==> config.mk <==
export PLATFORM = ihp-sg13g2
export DESIGN_NAME = maindec_mc
export DESIGN_NICKNAME = d
export VERILOG_FILES = /design/src/rtl/mips_mc_pkg.sv /design/src/rtl/maindec_mc_next.sv /design/src/rtl/maindec_mc.sv
export SDC_FILE = /design/constraint.sdc
export NUM_CORES = 1
export LEC_CHECK = 0
export BUFFER_PORTS_ARGS = -buffer_cell sg13g2_buf_2
export CAP_MARGIN = 15
export CORE_UTILIZATION = 27
export DETAILED_ROUTE_END_ITERATION = 16
export GPL_TIMING_DRIVEN = 0
export PLACE_DENSITY_LB_ADDON = 0.3
export RECOVER_POWER = 25
export SLEW_MARGIN = 15
export SYNTH_ARGS = -nofsm -noshare
export SYNTH_HDL_FRONTEND = slang
export SYNTH_SLANG_ARGS = --single-unit
==> constraint.sdc <==
create_clock -name clk -period 2.4 [get_ports clk]
set_input_delay 0.72 -clock clk [delete_from_list [all_inputs] [get_ports clk]]
set_output_delay 0.72 -clock clk [all_outputs]
set_load 0.02 [all_outputs]
==> src/rtl/mips_mc_pkg.sv <==
// Shared definitions for the multicycle MIPS controller: FSM states, opcode
// and funct constants, ALU operation codes, load-size and branch-type codes.
// Optional feature macro: MAINDEC_MC_ILLEGAL_TRAP_EN adds the TRAP state.
package mips_mc_pkg;

    typedef enum logic [3:0] {
        S_FETCH,
        S_DECODE,
        S_MEMADR,
        S_MEMRD,
        S_MEMWB,
        S_MEMWR,
        S_REXEC,
        S_ALUWB,
        S_IEXEC,
        S_IWB,
        S_BRANCH,
        S_JUMP,
        S_JAL,
        S_JR
`ifdef MAINDEC_MC_ILLEGAL_TRAP_EN
        , S_TRAP
`endif
    } state_t;

    // Where an unknown opcode goes after DECODE.
`ifdef MAINDEC_MC_ILLEGAL_TRAP_EN
    localparam state_t S_UNKNOWN_OP = S_TRAP;
`else
    localparam state_t S_UNKNOWN_OP = S_FETCH;
`endif

    localparam logic [5:0] OP_RTYPE = 6'b000000;
    localparam logic [5:0] OP_J     = 6'b000010;
    localparam logic [5:0] OP_JAL   = 6'b000011;
    localparam logic [5:0] OP_BEQ   = 6'b000100;
    localparam logic [5:0] OP_BNE   = 6'b000101;
    localparam logic [5:0] OP_BLEZ  = 6'b000110;
    localparam logic [5:0] OP_ADDI  = 6'b001000;
    localparam logic [5:0] OP_SLTI  = 6'b001010;
    localparam logic [5:0] OP_ANDI  = 6'b001100;
    localparam logic [5:0] OP_ORI   = 6'b001101;
    localparam logic [5:0] OP_XORI  = 6'b001110;
    localparam logic [5:0] OP_LUI   = 6'b001111;
    localparam logic [5:0] OP_LB    = 6'b100000;
    localparam logic [5:0] OP_LH    = 6'b100001;
    localparam logic [5:0] OP_LW    = 6'b100011;
    localparam logic [5:0] OP_LBU   = 6'b100100;
    localparam logic [5:0] OP_SW    = 6'b101011;

    localparam logic [5:0] FN_JR    = 6'b001000;

    localparam logic [3:0] ALU_ADD   = 4'd0;
    localparam logic [3:0] ALU_SUB   = 4'd1;
    localparam logic [3:0] ALU_FUNCT = 4'd2;
    localparam logic [3:0] ALU_OR    = 4'd3;
    localparam logic [3:0] ALU_AND   = 4'd4;
    localparam logic [3:0] ALU_XOR   = 4'd5;
    localparam logic [3:0] ALU_SLT   = 4'd6;
    localparam logic [3:0] ALU_LUI   = 4'd7;

    localparam logic [1:0] LD_WORD  = 2'b00;
    localparam logic [1:0] LD_HALF  = 2'b01;
    localparam logic [1:0] LD_BYTE  = 2'b10;
    localparam logic [1:0] LD_BYTEU = 2'b11;

    localparam logic [1:0] BR_NONE = 2'b00;
    localparam logic [1:0] BR_BEQ  = 2'b01;
    localparam logic [1:0] BR_BNE  = 2'b10;
    localparam logic [1:0] BR_BLEZ = 2'b11;

    // Per-instruction facts captured in DECODE so later states never look at op.
    typedef struct packed {
        logic       is_store;
        logic [1:0] ld_size;
        logic [3:0] aluop;
        logic [1:0] brtype;
    } opcls_t;

endpackage

==> src/rtl/maindec_mc_next.sv <==
// Next-state logic and opcode-class decode for the multicycle controller.
module maindec_mc_next
    import mips_mc_pkg::*;
(
    input  state_t     state_i,
    input  logic [5:0] op_i,
    input  logic [5:0] funct_i,
    input  logic       mem_ready_i,
    input  logic       is_store_q_i,
    output state_t     state_d_o,
    output opcls_t     cls_d_o
);

    state_t dec_state;

    // Classify the opcode: target state after DECODE plus facts to register.
    always_comb begin
        cls_d_o   = '0;
        dec_state = S_UNKNOWN_OP;
        case (op_i)
            // jr shares op=0 with R-type and wins over it
            OP_RTYPE: dec_state = (funct_i == FN_JR) ? S_JR : S_REXEC;
            OP_LW:   begin dec_state = S_MEMADR; cls_d_o.ld_size = LD_WORD;  end
            OP_LH:   begin dec_state = S_MEMADR; cls_d_o.ld_size = LD_HALF;  end
            OP_LB:   begin dec_state = S_MEMADR; cls_d_o.ld_size = LD_BYTE;  end
            OP_LBU:  begin dec_state = S_MEMADR; cls_d_o.ld_size = LD_BYTEU; end
            OP_SW:   begin dec_state = S_MEMADR; cls_d_o.is_store = 1'b1;    end
            OP_ADDI: begin dec_state = S_IEXEC;  cls_d_o.aluop = ALU_ADD;    end
            OP_ORI:  begin dec_state = S_IEXEC;  cls_d_o.aluop = ALU_OR;     end
            OP_ANDI: begin dec_state = S_IEXEC;  cls_d_o.aluop = ALU_AND;    end
            OP_XORI: begin dec_state = S_IEXEC;  cls_d_o.aluop = ALU_XOR;    end
            OP_SLTI: begin dec_state = S_IEXEC;  cls_d_o.aluop = ALU_SLT;    end
            OP_LUI:  begin dec_state = S_IEXEC;  cls_d_o.aluop = ALU_LUI;    end
            OP_BEQ:  begin dec_state = S_BRANCH; cls_d_o.aluop = ALU_SUB; cls_d_o.brtype = BR_BEQ;  end
            OP_BNE:  begin dec_state = S_BRANCH; cls_d_o.aluop = ALU_SUB; cls_d_o.brtype = BR_BNE;  end
            OP_BLEZ: begin dec_state = S_BRANCH; cls_d_o.aluop = ALU_SLT; cls_d_o.brtype = BR_BLEZ; end
            OP_J:    dec_state = S_JUMP;
            OP_JAL:  dec_state = S_JAL;
            default: ;
        endcase
    end

    // State transitions; memory states hold until mem_ready.
    always_comb begin
        state_d_o = S_FETCH;
        case (state_i)
            S_FETCH:  state_d_o = mem_ready_i ? S_DECODE : S_FETCH;
            S_DECODE: state_d_o = dec_state;
            S_MEMADR: state_d_o = is_store_q_i ? S_MEMWR : S_MEMRD;
            S_MEMRD:  state_d_o = mem_ready_i ? S_MEMWB : S_MEMRD;
            S_MEMWR:  state_d_o = mem_ready_i ? S_FETCH : S_MEMWR;
            S_REXEC:  state_d_o = S_ALUWB;
            S_IEXEC:  state_d_o = S_IWB;
`ifdef MAINDEC_MC_ILLEGAL_TRAP_EN
            S_TRAP:   state_d_o = S_TRAP;
`endif
            default:  state_d_o = S_FETCH;
        endcase
    end

endmodule

==> src/rtl/maindec_mc.sv <==
// Multicycle MIPS main decoder: state register, registered op class, and
// Moore output decode (irwrite/pcwrite in FETCH follow mem_ready).
// Optional feature macro: MAINDEC_MC_ILLEGAL_TRAP_EN (unknown op -> TRAP).
module maindec_mc
    import mips_mc_pkg::*;
#(
    parameter int ALUOP_W = 4
)
(
    input  logic               clk,
    input  logic               reset,
    input  logic [5:0]         op,
    input  logic [5:0]         funct,
    input  logic               mem_ready,
    output logic               irwrite,
    output logic               pcwrite,
    output logic [1:0]         brtype,
    output logic [1:0]         pcsrc,
    output logic               alusrca,
    output logic [1:0]         alusrcb,
    output logic               iord,
    output logic               mem_req,
    output logic               memwrite,
    output logic               memtoreg,
    output logic               regdst,
    output logic               regwrite,
    output logic               link,
    output logic [1:0]         ld_size,
    output logic [ALUOP_W-1:0] aluop,
    output logic               illegal
);

    state_t     state_q, state_d;
    opcls_t     cls_q, cls_d;
    logic [3:0] aluop_w;

    maindec_mc_next u_next (
        .state_i      (state_q),
        .op_i         (op),
        .funct_i      (funct),
        .mem_ready_i  (mem_ready),
        .is_store_q_i (cls_q.is_store),
        .state_d_o    (state_d),
        .cls_d_o      (cls_d)
    );

    // State register; reset forces FETCH even mid memory wait.
    always_ff @(posedge clk or posedge reset) begin
        if (reset) state_q <= S_FETCH;
        else       state_q <= state_d;
    end

    // Op class is captured only in DECODE so op may change afterwards.
    always_ff @(posedge clk or posedge reset) begin
        if (reset)                    cls_q <= '0;
        else if (state_q == S_DECODE) cls_q <= cls_d;
    end

    // Output decode; everything is forced low while reset is asserted.
    always_comb begin
        irwrite  = 1'b0;
        pcwrite  = 1'b0;
        brtype   = BR_NONE;
        pcsrc    = 2'b00;
        alusrca  = 1'b0;
        alusrcb  = 2'b00;
        iord     = 1'b0;
        mem_req  = 1'b0;
        memwrite = 1'b0;
        memtoreg = 1'b0;
        regdst   = 1'b0;
        regwrite = 1'b0;
        link     = 1'b0;
        ld_size  = LD_WORD;
        aluop_w  = ALU_ADD;
        illegal  = 1'b0;
        if (!reset) begin
            case (state_q)
                S_FETCH: begin
                    mem_req = 1'b1;
                    alusrcb = 2'b01;
                    irwrite = mem_ready;
                    pcwrite = mem_ready;
                end
                S_DECODE: alusrcb = 2'b11;
                S_MEMADR: begin alusrca = 1'b1; alusrcb = 2'b10; end
                S_MEMRD:  begin mem_req = 1'b1; iord = 1'b1; ld_size = cls_q.ld_size; end
                S_MEMWB:  begin regwrite = 1'b1; memtoreg = 1'b1; ld_size = cls_q.ld_size; end
                S_MEMWR:  begin mem_req = 1'b1; memwrite = 1'b1; iord = 1'b1; end
                S_REXEC:  begin alusrca = 1'b1; aluop_w = ALU_FUNCT; end
                S_ALUWB:  begin regwrite = 1'b1; regdst = 1'b1; end
                S_IEXEC:  begin alusrca = 1'b1; alusrcb = 2'b10; aluop_w = cls_q.aluop; end
                S_IWB:    regwrite = 1'b1;
                S_BRANCH: begin
                    alusrca = 1'b1;
                    pcsrc   = 2'b01;
                    aluop_w = cls_q.aluop;
                    brtype  = cls_q.brtype;
                end
                S_JUMP:   begin pcwrite = 1'b1; pcsrc = 2'b10; end
                S_JAL:    begin pcwrite = 1'b1; pcsrc = 2'b10; regwrite = 1'b1; link = 1'b1; end
                S_JR:     begin pcwrite = 1'b1; pcsrc = 2'b11; end
`ifdef MAINDEC_MC_ILLEGAL_TRAP_EN
                S_TRAP:   illegal = 1'b1;
`endif
                default: ;
            endcase
        end
    end

    assign aluop = ALUOP_W'(aluop_w);

endmodule

==> ihp-sg13g2_excerpts/config.mk <==
# Some lines of ihp-sg13g2/config.mk
# The design's config.mk overrides what is set with ?=.
export DONT_USE_CELLS += \
sg13g2_lgcp_1 \
sg13g2_sighold \
sg13g2_slgcp_1 \
sg13g2_dfrbp_2
export CORE_MARGIN ?= 17.5
export PLACE_DENSITY ?= 0.65
export MIN_ROUTING_LAYER    ?= Metal2
export MAX_ROUTING_LAYER    ?= Metal5
==> ihp-sg13g2_excerpts/tech.lef <==
# Some lines of ihp-sg13g2/lef/sg13g2_tech.lef
LAYER Metal2
  TYPE ROUTING ;
  DIRECTION VERTICAL ;
  PITCH 0.48 ;
  WIDTH 0.20 ;
END Metal2
LAYER Metal3
  TYPE ROUTING ;
  DIRECTION HORIZONTAL ;
  PITCH 0.42 ;
  WIDTH 0.20 ;
END Metal3
LAYER Metal4
  TYPE ROUTING ;
  DIRECTION VERTICAL ;
  PITCH 0.48 ;
  WIDTH 0.20 ;
END Metal4
LAYER Metal5
  TYPE ROUTING ;
  DIRECTION HORIZONTAL ;
  PITCH 0.42 ;
  WIDTH 0.20 ;
END Metal5
# Some lines of ihp-sg13g2/lef/sg13g2_stdcell.lef
SITE CoreSite
  CLASS CORE ;
  SIZE 0.48 BY 3.78 ;
END CoreSite
==> ihp-sg13g2_excerpts/setRC.tcl <==
# Some lines of ihp-sg13g2/setRC.tcl
# Resistance in kohm and capacitance in pF, per um of wire. Final timing uses extracted values instead.
set_layer_rc -layer Metal2 -resistance 2.53519E-03 -capacitance 1.69121E-04
set_layer_rc -layer Metal3 -resistance 1.54329E-03 -capacitance 1.82832E-04
set_layer_rc -layer Metal4 -resistance 6.31424E-04 -capacitance 1.66454E-04
set_layer_rc -layer Metal5 -resistance 6.84051E-04 -capacitance 8.57431E-05
set_wire_rc -signal -resistance 2.07259E-03 -capacitance 1.73072E-04
set_wire_rc -clock -resistance 2.48603E-03 -capacitance 1.44812E-04
==> ihp-sg13g2_excerpts/cells.lib <==
/* An excerpt, not the whole library; the values are those that the flow read. It holds, for a
   selection of cell families, the type with the most instances after synthesis (run 1). It also
   covers part of the worst setup path after layout (run 1). Some of that path's arcs have their
   delay table, in full. Further tables are examples, with their first few index points only. Other
   cells, attributes and tables are omitted. */
/* ihp-sg13g2/lib/sg13g2_stdcell_typ_1p20V_25C.lib */
library (sg13g2_stdcell_typ_1p20V_25C) {
  delay_model : table_lookup;
  capacitive_load_unit (1,pf);
  leakage_power_unit : "1pW";
  time_unit : "1ns";
  voltage_unit : "1V";
  input_threshold_pct_fall : 50;
  input_threshold_pct_rise : 50;
  nom_temperature : 25;
  nom_voltage : 1.2;
  output_threshold_pct_fall : 50;
  output_threshold_pct_rise : 50;
  slew_lower_threshold_pct_fall : 20;
  slew_lower_threshold_pct_rise : 20;
  slew_upper_threshold_pct_fall : 80;
  slew_upper_threshold_pct_rise : 80;
  operating_conditions (sg13g2_stdcell_typ_1p20V_25C) {
    process : 1;
    temperature : 25;
    voltage : 1.2;
  }
  lu_table_template (TIMING_DELAY_7x7ds1) {
    variable_1 : input_net_transition;
    variable_2 : total_output_net_capacitance;
  }
  power_lut_template (passive_POWER_7x1ds1) {
    variable_1 : input_transition_time;
  }
  cell (sg13g2_buf_2) {
    area : 9.072;
    pin (X) {
      direction : "output";
      function : "A";
      max_capacitance : 0.6;
      timing () {
        related_pin : "A";
        timing_sense : positive_unate;
        timing_type : combinational;
        cell_rise (TIMING_DELAY_7x7ds1) {
          index_1 ("0.0186, 0.0966, 0.174, 0.3294, 0.6408, 1.263, 2.5074");
          index_2 ("0.001, 0.0468, 0.078, 0.1296, 0.216, 0.36, 0.6");
          values ( \
            "0.0560683, 0.126202, 0.169967, 0.241918, 0.362315, 0.562233, 0.895548", \
            "0.0935084, 0.164723, 0.20844, 0.280341, 0.400506, 0.601202, 0.934418", \
            "0.117733, 0.190429, 0.234213, 0.306203, 0.42641, 0.626761, 0.960431", \
            "0.152792, 0.229717, 0.272788, 0.344359, 0.46425, 0.664215, 0.997503", \
            "0.200937, 0.287749, 0.330368, 0.401223, 0.520785, 0.719891, 1.05289", \
            "0.26609, 0.368462, 0.411913, 0.48229, 0.601108, 0.800279, 1.13212", \
            "0.354724, 0.48041, 0.528316, 0.600564, 0.719995, 0.917843, 1.24889" \
          );
        }
      }
    }
    pin (A) {
      direction : "input";
      capacitance : 0.00261926;
    }
  }
  cell (sg13g2_dfrbpq_1) {
    area : 48.9888;
    cell_leakage_power : 510.516;
    pin (Q) {
      direction : "output";
      function : "IQ";
      max_capacitance : 0.3;
    }
    pin (CLK) {
      direction : "input";
      capacitance : 0.00276968;
      internal_power () {
        rise_power (passive_POWER_7x1ds1) {
          index_1 ("0.0186, 0.0966, 0.174");
          values ( \
            "0.0110468, 0.0106605, 0.0106869" \
          );
        }
      }
    }
    pin (D) {
      direction : "input";
      capacitance : 0.00141962;
    }
    pin (RESET_B) {
      direction : "input";
      capacitance : 0.00508666;
    }
    ff (IQ,IQN) {
      clear : "RESET_B'";
      clocked_on : "CLK";
      next_state : "D";
    }
  }
  cell (sg13g2_nand2_2) {
    area : 10.8864;
    pin (Y) {
      direction : "output";
      function : "!(A*B)";
      max_capacitance : 0.6;
      timing () {
        related_pin : "B";
        timing_sense : negative_unate;
        timing_type : combinational;
        cell_fall (TIMING_DELAY_7x7ds1) {
          index_1 ("0.0186, 0.0966, 0.174, 0.3294, 0.6408, 1.263, 2.5074");
          index_2 ("0.001, 0.0468, 0.078, 0.1296, 0.216, 0.36, 0.6");
          values ( \
            "0.0335398, 0.133185, 0.199677, 0.309473, 0.493418, 0.799786, 1.31017", \
            "0.0573555, 0.170153, 0.237361, 0.347459, 0.53152, 0.838136, 1.34871", \
            "0.0707263, 0.201703, 0.271956, 0.383336, 0.567648, 0.874229, 1.38559", \
            "0.0874377, 0.253501, 0.332187, 0.450887, 0.638709, 0.946017, 1.45676", \
            "0.109149, 0.33448, 0.431088, 0.567201, 0.771483, 1.08904, 1.60204", \
            "0.141235, 0.454795, 0.580609, 0.752435, 0.993675, 1.34648, 1.8855", \
            "0.190172, 0.620193, 0.797667, 1.02807, 1.33693, 1.76615, 2.37824" \
          );
        }
      }
    }
    pin (A) {
      direction : "input";
      capacitance : 0.00559162;
    }
    pin (B) {
      direction : "input";
      capacitance : 0.00571313;
    }
  }
  cell (sg13g2_nor3_1) {
    area : 9.072;
    cell_leakage_power : 95.0841;
    pin (Y) {
      direction : "output";
      function : "!(A+B+C)";
      max_capacitance : 0.3;
    }
    pin (A) {
      direction : "input";
      capacitance : 0.00301098;
    }
    pin (B) {
      direction : "input";
      capacitance : 0.00302226;
    }
    pin (C) {
      direction : "input";
      capacitance : 0.00289876;
    }
  }
  cell (sg13g2_o21ai_1) {
    area : 9.072;
    cell_leakage_power : 126.64;
    pin (Y) {
      direction : "output";
      function : "!((A1+A2)*B1)";
      max_capacitance : 0.3;
    }
    pin (A1) {
      direction : "input";
      capacitance : 0.00337155;
    }
    pin (A2) {
      direction : "input";
      capacitance : 0.0033406;
    }
    pin (B1) {
      direction : "input";
      capacitance : 0.00320963;
    }
  }
}
Yosys cells after proc, flatten, opt, wreduce, memory -nomap -nowiden:

Index checks and enable logic that the tools add are counted.

* bits of input ports: 15
* output and inout bits: 23
* bits in registers: 13

* multiplexer cells: 41
* equality and inequality tests: 30
* reduce and logical (&&, ||, !) cells: 16

Operator list (number)
* $eq A6 B4 Y1 const B: 7
* $eq A6 B6 Y1 const B: 5
* $pmux W4 S7: 1
* $eq A4 B4 Y1 const B: 6
* $pmux W2 S3: 4
* $pmux W4 S6: 1
* $mux W1: 21
* $eq A6 B3 Y1 const B: 3
* $pmux W3 S6: 1
* $eq A4 B3 Y1 const B: 4
* $reduce_or A2 Y1: 7
* $eq A6 B2 Y1 const B: 2
* $mux W2: 6
* $mux W3: 3
* $reduce_or A3 Y1: 3
* $eq A4 B2 Y1 const B: 2
* $mux W4: 2
* $pmux W4 S2: 1
* $reduce_or A4 Y1: 2
* $logic_not A6 Y1: 1
* $reduce_or A6 Y1: 1
* $reduce_or A5 Y1: 1
* $eq A4 B1 Y1 const B: 1
* $logic_not A4 Y1: 1
* $pmux W1 S2: 1

Depth between registers and ports, before layout:

Gate-level depths: netlist (run 1).

* word-level depth: 4
* depth in mapped cells: 7
* depth with buffers taken out: 5

By module:

A second synthesis (run 1) with hierarchy kept.

* cells, all modules: 171
* area, all modules: 2293.3 sq um

By module, submodules not included
* maindec_mc: instances 1, cells an instance 90, area an instance 1507.7 sq um
* maindec_mc_next: instances 1, cells an instance 81, area an instance 785.6 sq um

Least setup slack after synthesis (run 1):

OpenSTA, ideal clock, no wires.

* kind: input to output
* start point: input port reset
* end point: output port pcwrite
* path buffers: 1
* data required time: 1.680 ns
* stages: 5
* path slack: 0.101 ns
* arrival: 1.579 ns
* path through: buf_2 -> inv_1 -> nand2_1 -> a21oi_1 -> or2_1

* longest elaborated chain between the ends: 1

RTL lines
* from (decl): line maindec_mc.sv:11 `input logic reset,`
* $mux W1: line maindec_mc.sv:77 `if (!reset) begin`
* to (decl): line maindec_mc.sv:16 `output logic pcwrite,`

Every way passes these cells.

Worst setup path after layout (run 1):

* start point: input port reset
* end point: output port brtype[1]

* longest elaborated chain between the ends: 1

RTL lines
* $mux W2: line maindec_mc.sv:77
* to (decl): line maindec_mc.sv:17 `output logic [1:0] brtype,`

Every way passes these cells.

Cells and area after synthesis (run 1), for the excerpt's cell types:

Cells by type
* o21ai_1: number 16, area of all instances 145.2 sq um
* nor3_1: number 15, area of all instances 136.1 sq um
* dfrbpq_1: number 12, area of all instances 587.9 sq um
* buf_2: number 5, area of all instances 45.4 sq um
* types not in the excerpt (23): number 116, area of all instances 1095.8 sq um
* total: number 164, area of all instances 2010.2 sq um

Worst setup path after layout (run 1), arc by arc:

Extracted parasitics: loads include the wires, and delays are computed at the effective capacitance, not at the whole load.

* kind: input to output
* input arrival: 0.7200 ns

Arc by arc
* buf_1: timing arc A -> X, edges fall -> fall, input wire delay 0.0000 ns, input slew 0.0001 ns, output load 0.0073 pF, arc delay 0.0603 ns
* buf_1: timing arc A -> X, edges fall -> fall, input wire delay 0.0001 ns, input slew 0.0311 ns, output load 0.0401 pF, arc delay 0.1504 ns
* inv_4: timing arc A -> Y, edges fall -> rise, input wire delay 0.0006 ns, input slew 0.1290 ns, output load 0.0541 pF, arc delay 0.0946 ns
* nand2_2: timing arc B -> Y, edges rise -> fall, input wire delay 0.0003 ns, input slew 0.0818 ns, output load 0.0228 pF, arc delay 0.1051 ns
* nor3_2: timing arc A -> Y, edges fall -> rise, input wire delay 0.0003 ns, input slew 0.1035 ns, output load 0.0178 pF, arc delay 0.1719 ns
* and3_1: timing arc C -> X, edges rise -> rise, input wire delay 0.0003 ns, input slew 0.1520 ns, output load 0.0039 pF, arc delay 0.1567 ns
* buf_2: timing arc A -> X, edges rise -> rise, input wire delay 0.0000 ns, input slew 0.0363 ns, output load 0.0232 pF, arc delay 0.0985 ns

* arrival: 1.5596 ns
* data required time: 1.6800 ns
* path slack: 0.1204 ns

==> reports/results.txt, run 1 <==
Outcome -> finished, final reports clean
Peak supply drop -> 1.26 mV
Routed wire length per instance -> 23.0 um
Total power -> 867 uW
Antenna violations before repair -> 0
Grt ovf -> 0
Average size of a mapped cell -> 12.3 sq um
Critical-path top delay cell -> nor3_2
Die Ht -> 121 um
WL final -> 4910 um
Root Buffer -> buf_4
CTS tree -> built
Number of tapcells -> 0
Ant. Diodes -> 0
Fin Hold WS -> 0.287 ns
Post-CTS setup buffer count -> 0
Initial cell density of the core -> 28.1%
Post-synth top area share -> 29.2%
WP depth -> 7
Fin Clk Skew -> 0.00306 ns
Worst EP required -> 1.68 ns
H-Tree Depth -> 1
Final setup violation count -> 0
Reg2Reg Depth -> 6
Count of cell types in the netlist -> 27
Arr. time, crit path -> 1.56 ns
Overall Global Routing Usage -> 4.65%
Top_reg_cell synth -> dfrbpq_1
Power density over the cells -> 352 nW/um^2
Filler cells -> 500
Vias per cell -> 6.00
CP max FO -> 8
Final Cell Area -> 2460 sq um
Synthesis-to-finish area growth -> 22.4%
DRC violation total after the first TritonRoute iteration -> 118
RSZ-0062 raised after global routing -> false
Synth cell count leaders -> o21ai_1 (16), nor3_1 (15), nor2_1 (14)
Top cell by count, worst path -> buf_1
Largest cells by area after synthesis -> dfrbpq_1 (29%), o21ai_1 (7.2%), nor3_1 (6.8%), nor2_1 (5.1%), nand2_1 (4.3%)
Clock transition at path regs -> 0.04 ns
Worst Hold Class -> flip-flop to flip-flop
Post-synthesis sequential area ratio -> 29.2%
Hold Path Depth -> 2
Buf+Inv Stages, Crit Path -> 4
Max-slew violations -> 0
Antenna Nets Post-Route -> 0
Die area -> 14700 sq um
Slowest stage delay, CP -> 0.17 ns
Vias in the first global route -> 1365
Lkg Pwr -> 0.299 uW
Synth warnings -> 1
Final GP Congestion -> 0.504
# IOs -> 38
Measured slew at the worst slew-check pin -> 0.207 ns
Relative slew slack -> 91.7%
Post-route clock period utilization -> 95.0%
Port bufs -> 32
Post-synthesis instance area -> 2010 sq um
CTS buffer count -> 3
Drt first pass iters -> 4
Top delay family on crit path -> simple AND/OR/NAND/NOR gates
Die W -> 121 um
Final Hold Viols -> 0
Post-layout min period -> 2.28 ns
Num rows -> 22
CP Capture Type -> primary output
Core Area -> 7150 sq um
Area post-placement -> 2410 sq um
Vias -> 1277
Max-fanout violation count -> 0
Yosys top cell by area -> dfrbpq_1
Post-route DRC -> 0
Max Cap Viol -> 0
Max Fclk -> 439 MHz
Most frequent cell after synthesis -> o21ai_1
First-pass GRT wire length -> 7830 um
Worst-Skew Late Latency -> 0.17 ns
Synth Register Bits -> 12
DP HPWL -> 4030 um
# clock sinks -> 12
Cells after DPL -> 211
Share of cells above drive strength 1 -> 20.2%
Final Non-Filler Cells -> 213
Pin count of the biggest net entering global routing -> 9
Mapped Cells -> 164
CP Class -> input pin to primary output
Max Root-Sink Buffers -> 2
Nets@finish -> 230
CP cell instances -> buf_1 > buf_1 > inv_4 > nand2_2 > nor3_2 > and3_1 > buf_2
Crit path launch type -> input pin
timing repair:
item,in CTS,in global routing
resized for setup,2,2
hold buffers,0,0
pin swaps,0,1
setup endpoints to repair,6,4
cloned,0,0
registers in the layout, indices dropped and copies added, names as in the netlist:
name,flops
cls_q,8
state_q,4
worst paths after layout:
| path | start | to | slack, ns |
|---|---|---|---|
| hold / removal | cls_q[2] | cls_q[2] | 0.29 |
| hold reg to reg | cls_q[2] | cls_q[2] | 0.29 |
| setup reg to reg | state_q[1] | cls_q[6] | 1.20 |
| min in group asynchronous | reset | state_q[2] | 0.97 |
| setup / recovery | reset | brtype[1] | 0.12 |
| max in group asynchronous | reset | cls_q[2] | 1.15 |
cell usage in the layout (no fill, tap or decap), types with 5 or more instances in the layout:
cell type,n
buf_2,36
buf_1,25
o21ai_1,16
nor2_1,14
nor3_1,14
dfrbpq_1,12
nand2_1,11
a21oi_1,9
nor4_1,7
nor2b_1,7
and2_1,7
inv_1,6
a21o_1,6
nand2b_1,5
area by class of cell:
type	count	area, sq um	share of cell area (%)
Sequential cell	12	588	23.9
Multi-Input combinational cell	128	1260	51.3
Tie cell	2	14.5	0.590
Timing Repair Buffer	45	385	15.6
Inverter	7	43.5	1.77
Clock buffer	3	43.5	1.77
Buffer	16	123	5.01
metal layers:
layer / wire length (um) / track usage (%) / vias to the layer above / part of all wire [%]
Metal5: 0 / 0 / - / 0
Metal4: 32 / 0 / 0 / 0.65
Metal3: 2550 / 8.06 / 13 / 52
Metal2: 2330 / 10.9 / 592 / 47
Metal1: - / - / 672 / -
cell families (layout without fill, tap and decap cells):
| group | after synthesis | after routing | share of synthesized area [%] |
|---|---|---|---|
| compound gates | 34 | 34 | 16.7 |
| flops | 12 | 12 | 29.2 |
| xor+xnor | 4 | 4 | 2.89 |
| mux | 2 | 2 | 1.81 |
| buf+inv | 23 | 71 | 8.12 |
| simple gates | 88 | 88 | 40.9 |
| other cells | 1 | 2 | 0.361 |
power by group:
part	internal, uW	switching [uW]
Sequential	343	18.0
Clock	46.0	40.8
Combinational	165	254
Total	554	313
worst register-to-register path, stage by stage (launching register included):
cell and delay [ns]:
dfrbpq_1 0.21, nand2b_1 0.15, or3_1 0.20, buf_1 0.13
buf_1 0.15, nor3_1 0.15, a21o_1 0.10
stage by stage:
| step | setup WS (ns) | setup TNS [ns] | util (%) |
|---|---|---|---|
| 2_1_floorplan | 0.101 | 0 | - |
| 3_3_place_gp | -0.274 | -1.05 | 32.3 |
| 3_5_place_dp | -0.257 | -0.977 | 33.7 |
| 4_1_cts | 0.0179 | 0 | 34.4 |
| 5_1_grt | 0.00829 | 0 | 34.4 |
| 6_report | 0.120 | 0 | 34.4 |
Power figures use the tool's default switching activity.
==> run 2: changes to the inputs <==
- CTS_CLUSTER_DIAMETER: not set -> 50
- PLACE_DENSITY_LB_ADDON: 0.3 -> 0.12
==> run 2 against run 1 <==
Via count up 1.8%; non-clock buffer count up 1; final cell count up 0.47%; total power up 0.92%; largest power group unchanged; global-route usage up 0.47 points; critical path depth up 1; sequential cell count unchanged; die area unchanged; clock power up 2%; clock skew up 0.0013 ns; sequential share of layout area down 0.21 points; register-to-register slack about the same.
==> reports/results.txt, run 2 (synthesized netlist as in run 1, its figures left out) <==
Outcome -> finished, final reports clean
Vias -> 1300
Drt first pass iters -> 4
Max-fanout violation count -> 0
Pin count of the biggest net entering global routing -> 9
Post-route clock period utilization -> 96.6%
Max reg flops -> 8
Final Cell Area -> 2480 sq um
Die area -> 14700 sq um
Number of tapcells -> 0
Ant. Diodes -> 0
Routed wire length per instance -> 24.5 um
Area post-placement -> 2410 sq um
# IOs -> 38
Seq. cell area -> 588 sq um
Final Hold Viols -> 0
Peak supply drop -> 2.17 mV
Num rows -> 22
Antenna Nets Post-Route -> 0
CP Class -> input pin to primary output
Fin Clk Skew -> 0.00436 ns
Largest Register -> cls_q
Initial cell density of the core -> 28.1%
Power density over the cells -> 353 nW/um^2
CP Capture Type -> primary output
Post-route DRC -> 0
Cells after DPL -> 211
Vias per cell -> 6.07
Synthesis-to-finish area growth -> 23.5%
Final Non-Filler Cells -> 214
Commonest non-fill, non-tap cell in the layout -> buf_2
CTS buffer count -> 3
Overall Global Routing Usage -> 5.13%
Arr. time, crit path -> 1.60 ns
Core Area -> 7150 sq um
Post-layout min period -> 2.32 ns
Filler cells -> 503
Port bufs -> 32
Multi-input gate area -> 1260 sq um
First-pass GRT wire length -> 8630 um
Clock transition at path regs -> 0.05 ns
Most frequent cells in the layout -> buf_2 (37), buf_1 (24), o21ai_1 (16)
Crit path launch type -> input pin
Max-slew violations -> 0
Grt ovf -> 0
Antenna violations before repair -> 0
Measured slew at the worst slew-check pin -> 0.231 ns
Final setup violation count -> 0
Hold Path Depth -> 2
Worst-Skew Late Latency -> 0.17 ns
Max Root-Sink Buffers -> 2
Die Ht -> 121 um
Worst EP required -> 1.68 ns
Nets@finish -> 231
Lkg Pwr -> 0.298 uW
Die W -> 121 um
Final GP Congestion -> 0.526
Biggest regs -> cls_q: 8 flops, state_q: 4 flops
Share of cells above drive strength 1 -> 21.0%
H-Tree Depth -> 1
Reg2Reg Depth -> 6
WL final -> 5230 um
Vias in the first global route -> 1372
Root Buffer -> buf_4
DRC violation total after the first TritonRoute iteration -> 78
Max Cap Viol -> 0
Worst Hold Class -> flip-flop to flip-flop
Relative slew slack -> 90.8%
Max Fclk -> 431 MHz
CTS tree -> built
CP max FO -> 8
DP HPWL -> 4350 um
# clock sinks -> 12
[run 2: changes by cell type in the layout (fill, tap and decap cells not counted)]
cell | before | now
buf_1 | 25 | 24
inv_4 | 1 | 0
inv_2 | 0 | 1
buf_8 | 0 | 1
buf_2 | 36 | 37
[run 2: cell type report]
| type | instances | share of cell area (%) |
|---|---|---|
| sequential | 12 | 23.7 |
| buffer | 16 | 5.04 |
| tie | 2 | 0.585 |
| multi-input combinational | 128 | 50.9 |
| timing repair buffer | 46 | 16.4 |
| inverter | 7 | 1.61 |
| clock buffer | 3 | 1.75 |
[run 2: per-stage QoR]
step | power, uW | worst slack (ns) | setup TNS [ns] | hold WS, ns | util, %
after detailed placement | 785 | -0.280 | -1.04 | 0.278 | 33.7
after global routing | 942 | -0.00838 | -0.00838 | 0.310 | 34.7
after global placement | 758 | -0.307 | -1.16 | 0.278 | 32.3
after floorplan | 645 | 0.101 | 0 | 0.262 | -
final | 875 | 0.0811 | 0 | 0.285 | 34.7
after CTS | 877 | 0.0227 | 0 | 0.291 | 34.4
[run 2: where the power goes]
part	total, uW	internal (uW)	switching, uW
clock	88.9	46.0	42.6
sequential	361	343	17.9
combinational	425	169	256
total	875	558	317
[run 2: what timing repair did]
item | in CTS | in global routing
hold buffers | 0 | 0
setup endpoints to repair | 4 | 4
setup buffers | 0 | 1
pin swaps | 1 | 1
gates resized for setup | 3 | 0
[run 2: worst paths after layout]
kind / start / to / slack (ns)
min: cls_q[2] / cls_q[2] / 0.28
min reg2reg: cls_q[2] / cls_q[2] / 0.28
max reg2reg: state_q[1] / cls_q[7] / 1.20
max in group asynchronous: reset / cls_q[4] / 1.08
max: reset / brtype[0] / 0.08
min in group asynchronous: reset / state_q[2] / 1.02
[run 2: critical path, stage by stage]
cell and delay [ns]:
buf_2 0.06, buf_1 0.14, inv_2 0.14, nand2_2 0.11, nor3_2 0.11, buf_8 0.11
and3_1 0.12, buf_2 0.10
[run 2: metal layers]
layer / global-route usage (%) / routed length (um) / vias to the layer above / part of all wire [%]
Metal5: 0 / 9 / - / 0.17
Metal4: 0 / 120 / 2 / 2.3
Metal3: 8.56 / 2530 / 30 / 48
Metal2: 12.4 / 2570 / 589 / 49
Metal1: - / - / 679 / -
==> run 3: changes to the inputs <==
==> constraint.sdc (replaced) <==
create_clock -name clk -period 2.4 [get_ports clk]
set_input_delay 0.36 -clock clk [delete_from_list [all_inputs] [get_ports clk]]
set_output_delay 0.36 -clock clk [all_outputs]
set_load 0.02 [all_outputs]
==> run 3 against run 2 <==
Maximum frequency rose by 19%; combinational power is 1% lower; die area unchanged; total power fell by 0.52%; final area is 1.2% lower; critical path depth stayed put.
==> reports/results.txt, run 3 (synthesized netlist as in run 1, its figures left out) <==
Crit path launch type -> input pin
Top cell by count, worst path -> buf_1
Max Root-Sink Buffers -> 2
Fin Setup TNS -> 0 ns
Final Hold Viols -> 0
Vias per cell -> 6.01
Slowest stage delay, CP -> 0.33 ns
DP HPWL -> 4350 um
Max-fanout violation count -> 0
# clock sinks -> 12
Ant. Diodes -> 0
Post-CTS setup buffer count -> 0
Post-route DRC -> 0
Core Area -> 7150 sq um
Worst Hold Class -> flip-flop to flip-flop
Multi-input gate area -> 1250 sq um
Buf+Inv Stages, Crit Path -> 5
H-Tree Depth -> 1
CTS resizes -> 0
Relative slew slack -> 85.8%
Peak supply drop -> 2.22 mV
Antenna violations before repair -> 0
Initial cell density of the core -> 28.1%
Num rows -> 22
Max reg flops -> 8
CTS tree -> built
Share of cells above drive strength 1 -> 18.7%
Post-layout min period -> 1.96 ns
Final GP Congestion -> 0.526
Final core utilization -> 34.3%
Number of tapcells -> 0
Synthesis-to-finish area growth -> 21.9%
CP cell instances -> buf_1 > buf_1 > inv_1 > buf_1 > nand2_1 > nor3_1 > and3_1 > buf_2
Port bufs -> 32
Clock transition at path regs -> 0.04 ns
Final setup violation count -> 0
Area post-placement -> 2410 sq um
# hold bufs at CTS -> 0
Fin Clk Skew -> 0.00466 ns
# IOs -> 38
CP max FO -> 8
Critical-path top delay cell -> nor3_1
Nets@finish -> 231
CTS buffer count -> 3
Filler cells -> 504
Overall Global Routing Usage -> 5.12%
DRC violation total after the first TritonRoute iteration -> 86
Antenna Nets Post-Route -> 0
First-pass GRT wire length -> 8630 um
Root Buffer -> buf_4
Die Ht -> 121 um
Drt first pass iters -> 6
Vias in the first global route -> 1374
Worst Slack Setup Final -> 0.443 ns
Lkg Pwr -> 0.299 uW
Max Cap Viol -> 0
Max-slew violations -> 0
Largest Register -> cls_q
Arr. time, crit path -> 1.60 ns
Final Cell Area -> 2450 sq um
Most frequent cells in the layout -> buf_2 (36), buf_1 (26), o21ai_1 (16)
Measured slew at the worst slew-check pin -> 0.357 ns
Final Non-Filler Cells -> 214
CP Capture Type -> primary output
Worst-Skew Late Latency -> 0.17 ns
Worst slack at placement -> 0.440 ns
Seq. cell area -> 588 sq um
CP Class -> input pin to primary output
Pin count of the biggest net entering global routing -> 9
Post-route clock period utilization -> 81.5%
Top delay family on crit path -> simple AND/OR/NAND/NOR gates
Vias -> 1287
WL final -> 5210 um
Grt ovf -> 0
Worst EP required -> 2.04 ns
Cells after DPL -> 211
Commonest non-fill, non-tap cell in the layout -> buf_2
RSZ-0062 raised after global routing -> false
Outcome -> finished, final reports clean
Die W -> 121 um
Max Fclk -> 511 MHz
Biggest regs -> cls_q: 8 flops, state_q: 4 flops
Routed wire length per instance -> 24.4 um
Power density over the cells -> 355 nW/um^2
Die area -> 14700 sq um
[run 3: cell types whose count changed in the layout (fill, tap and decap cells not counted)]
cell     before  now
buf_1        24   26
buf_2        37   36
buf_8         1    0
inv_1         6    7
inv_2         1    0
nand2_1      11   12
nand2_2       1    0
nor3_1       14   15
nor3_2        1    0
[run 3: cell type report]
class	count	share of cell area [%]
multi-input cells	128	51.1
inverters	7	1.55
plain buffers	16	5.03
repair buffers	46	16.0
flip-flops and latches	12	24.0
tie cells	2	0.592
clock buffers	3	1.78
[run 3: worst paths after layout]
check	startpoint	cells after the start	slack (ns)	end
max in group asynchronous	reset	5	1.32	cls_q[6]
hold reg to reg	cls_q[4]	2	0.29	cls_q[4]
setup / recovery	reset	8	0.44	brtype[0]
hold / removal	cls_q[4]	2	0.29	cls_q[4]
setup reg to reg	state_q[1]	6	1.22	cls_q[7]
min in group asynchronous	reset	4	0.78	state_q[2]
[run 3: worst min-delay path, stage by stage (launching register included)]
cell,delay (ns)
dfrbpq_1,0.18
nand2_1,0.04
o21ai_1,0.04
[run 3: per-stage QoR]
step                      total power, uW  hold slack (ns)
after floorplan                       645            0.262
after global placement                758            0.278
after detailed placement              785            0.278
after CTS                             874            0.291
after global routing                  935            0.310
final                                 871            0.287
[run 3: per-layer routing]
layer,vias up,global-route usage [%],wire [um]
Metal1,678,-,-
Metal2,582,12.3,2550
Metal3,27,8.56,2570
Metal4,0,0,96
Metal5,-,0,0
[run 3: report_power, final]
part / switching (uW) / internal (uW)
sequential: 18.1 / 343
clock: 42.6 / 46.0
combinational: 256 / 164
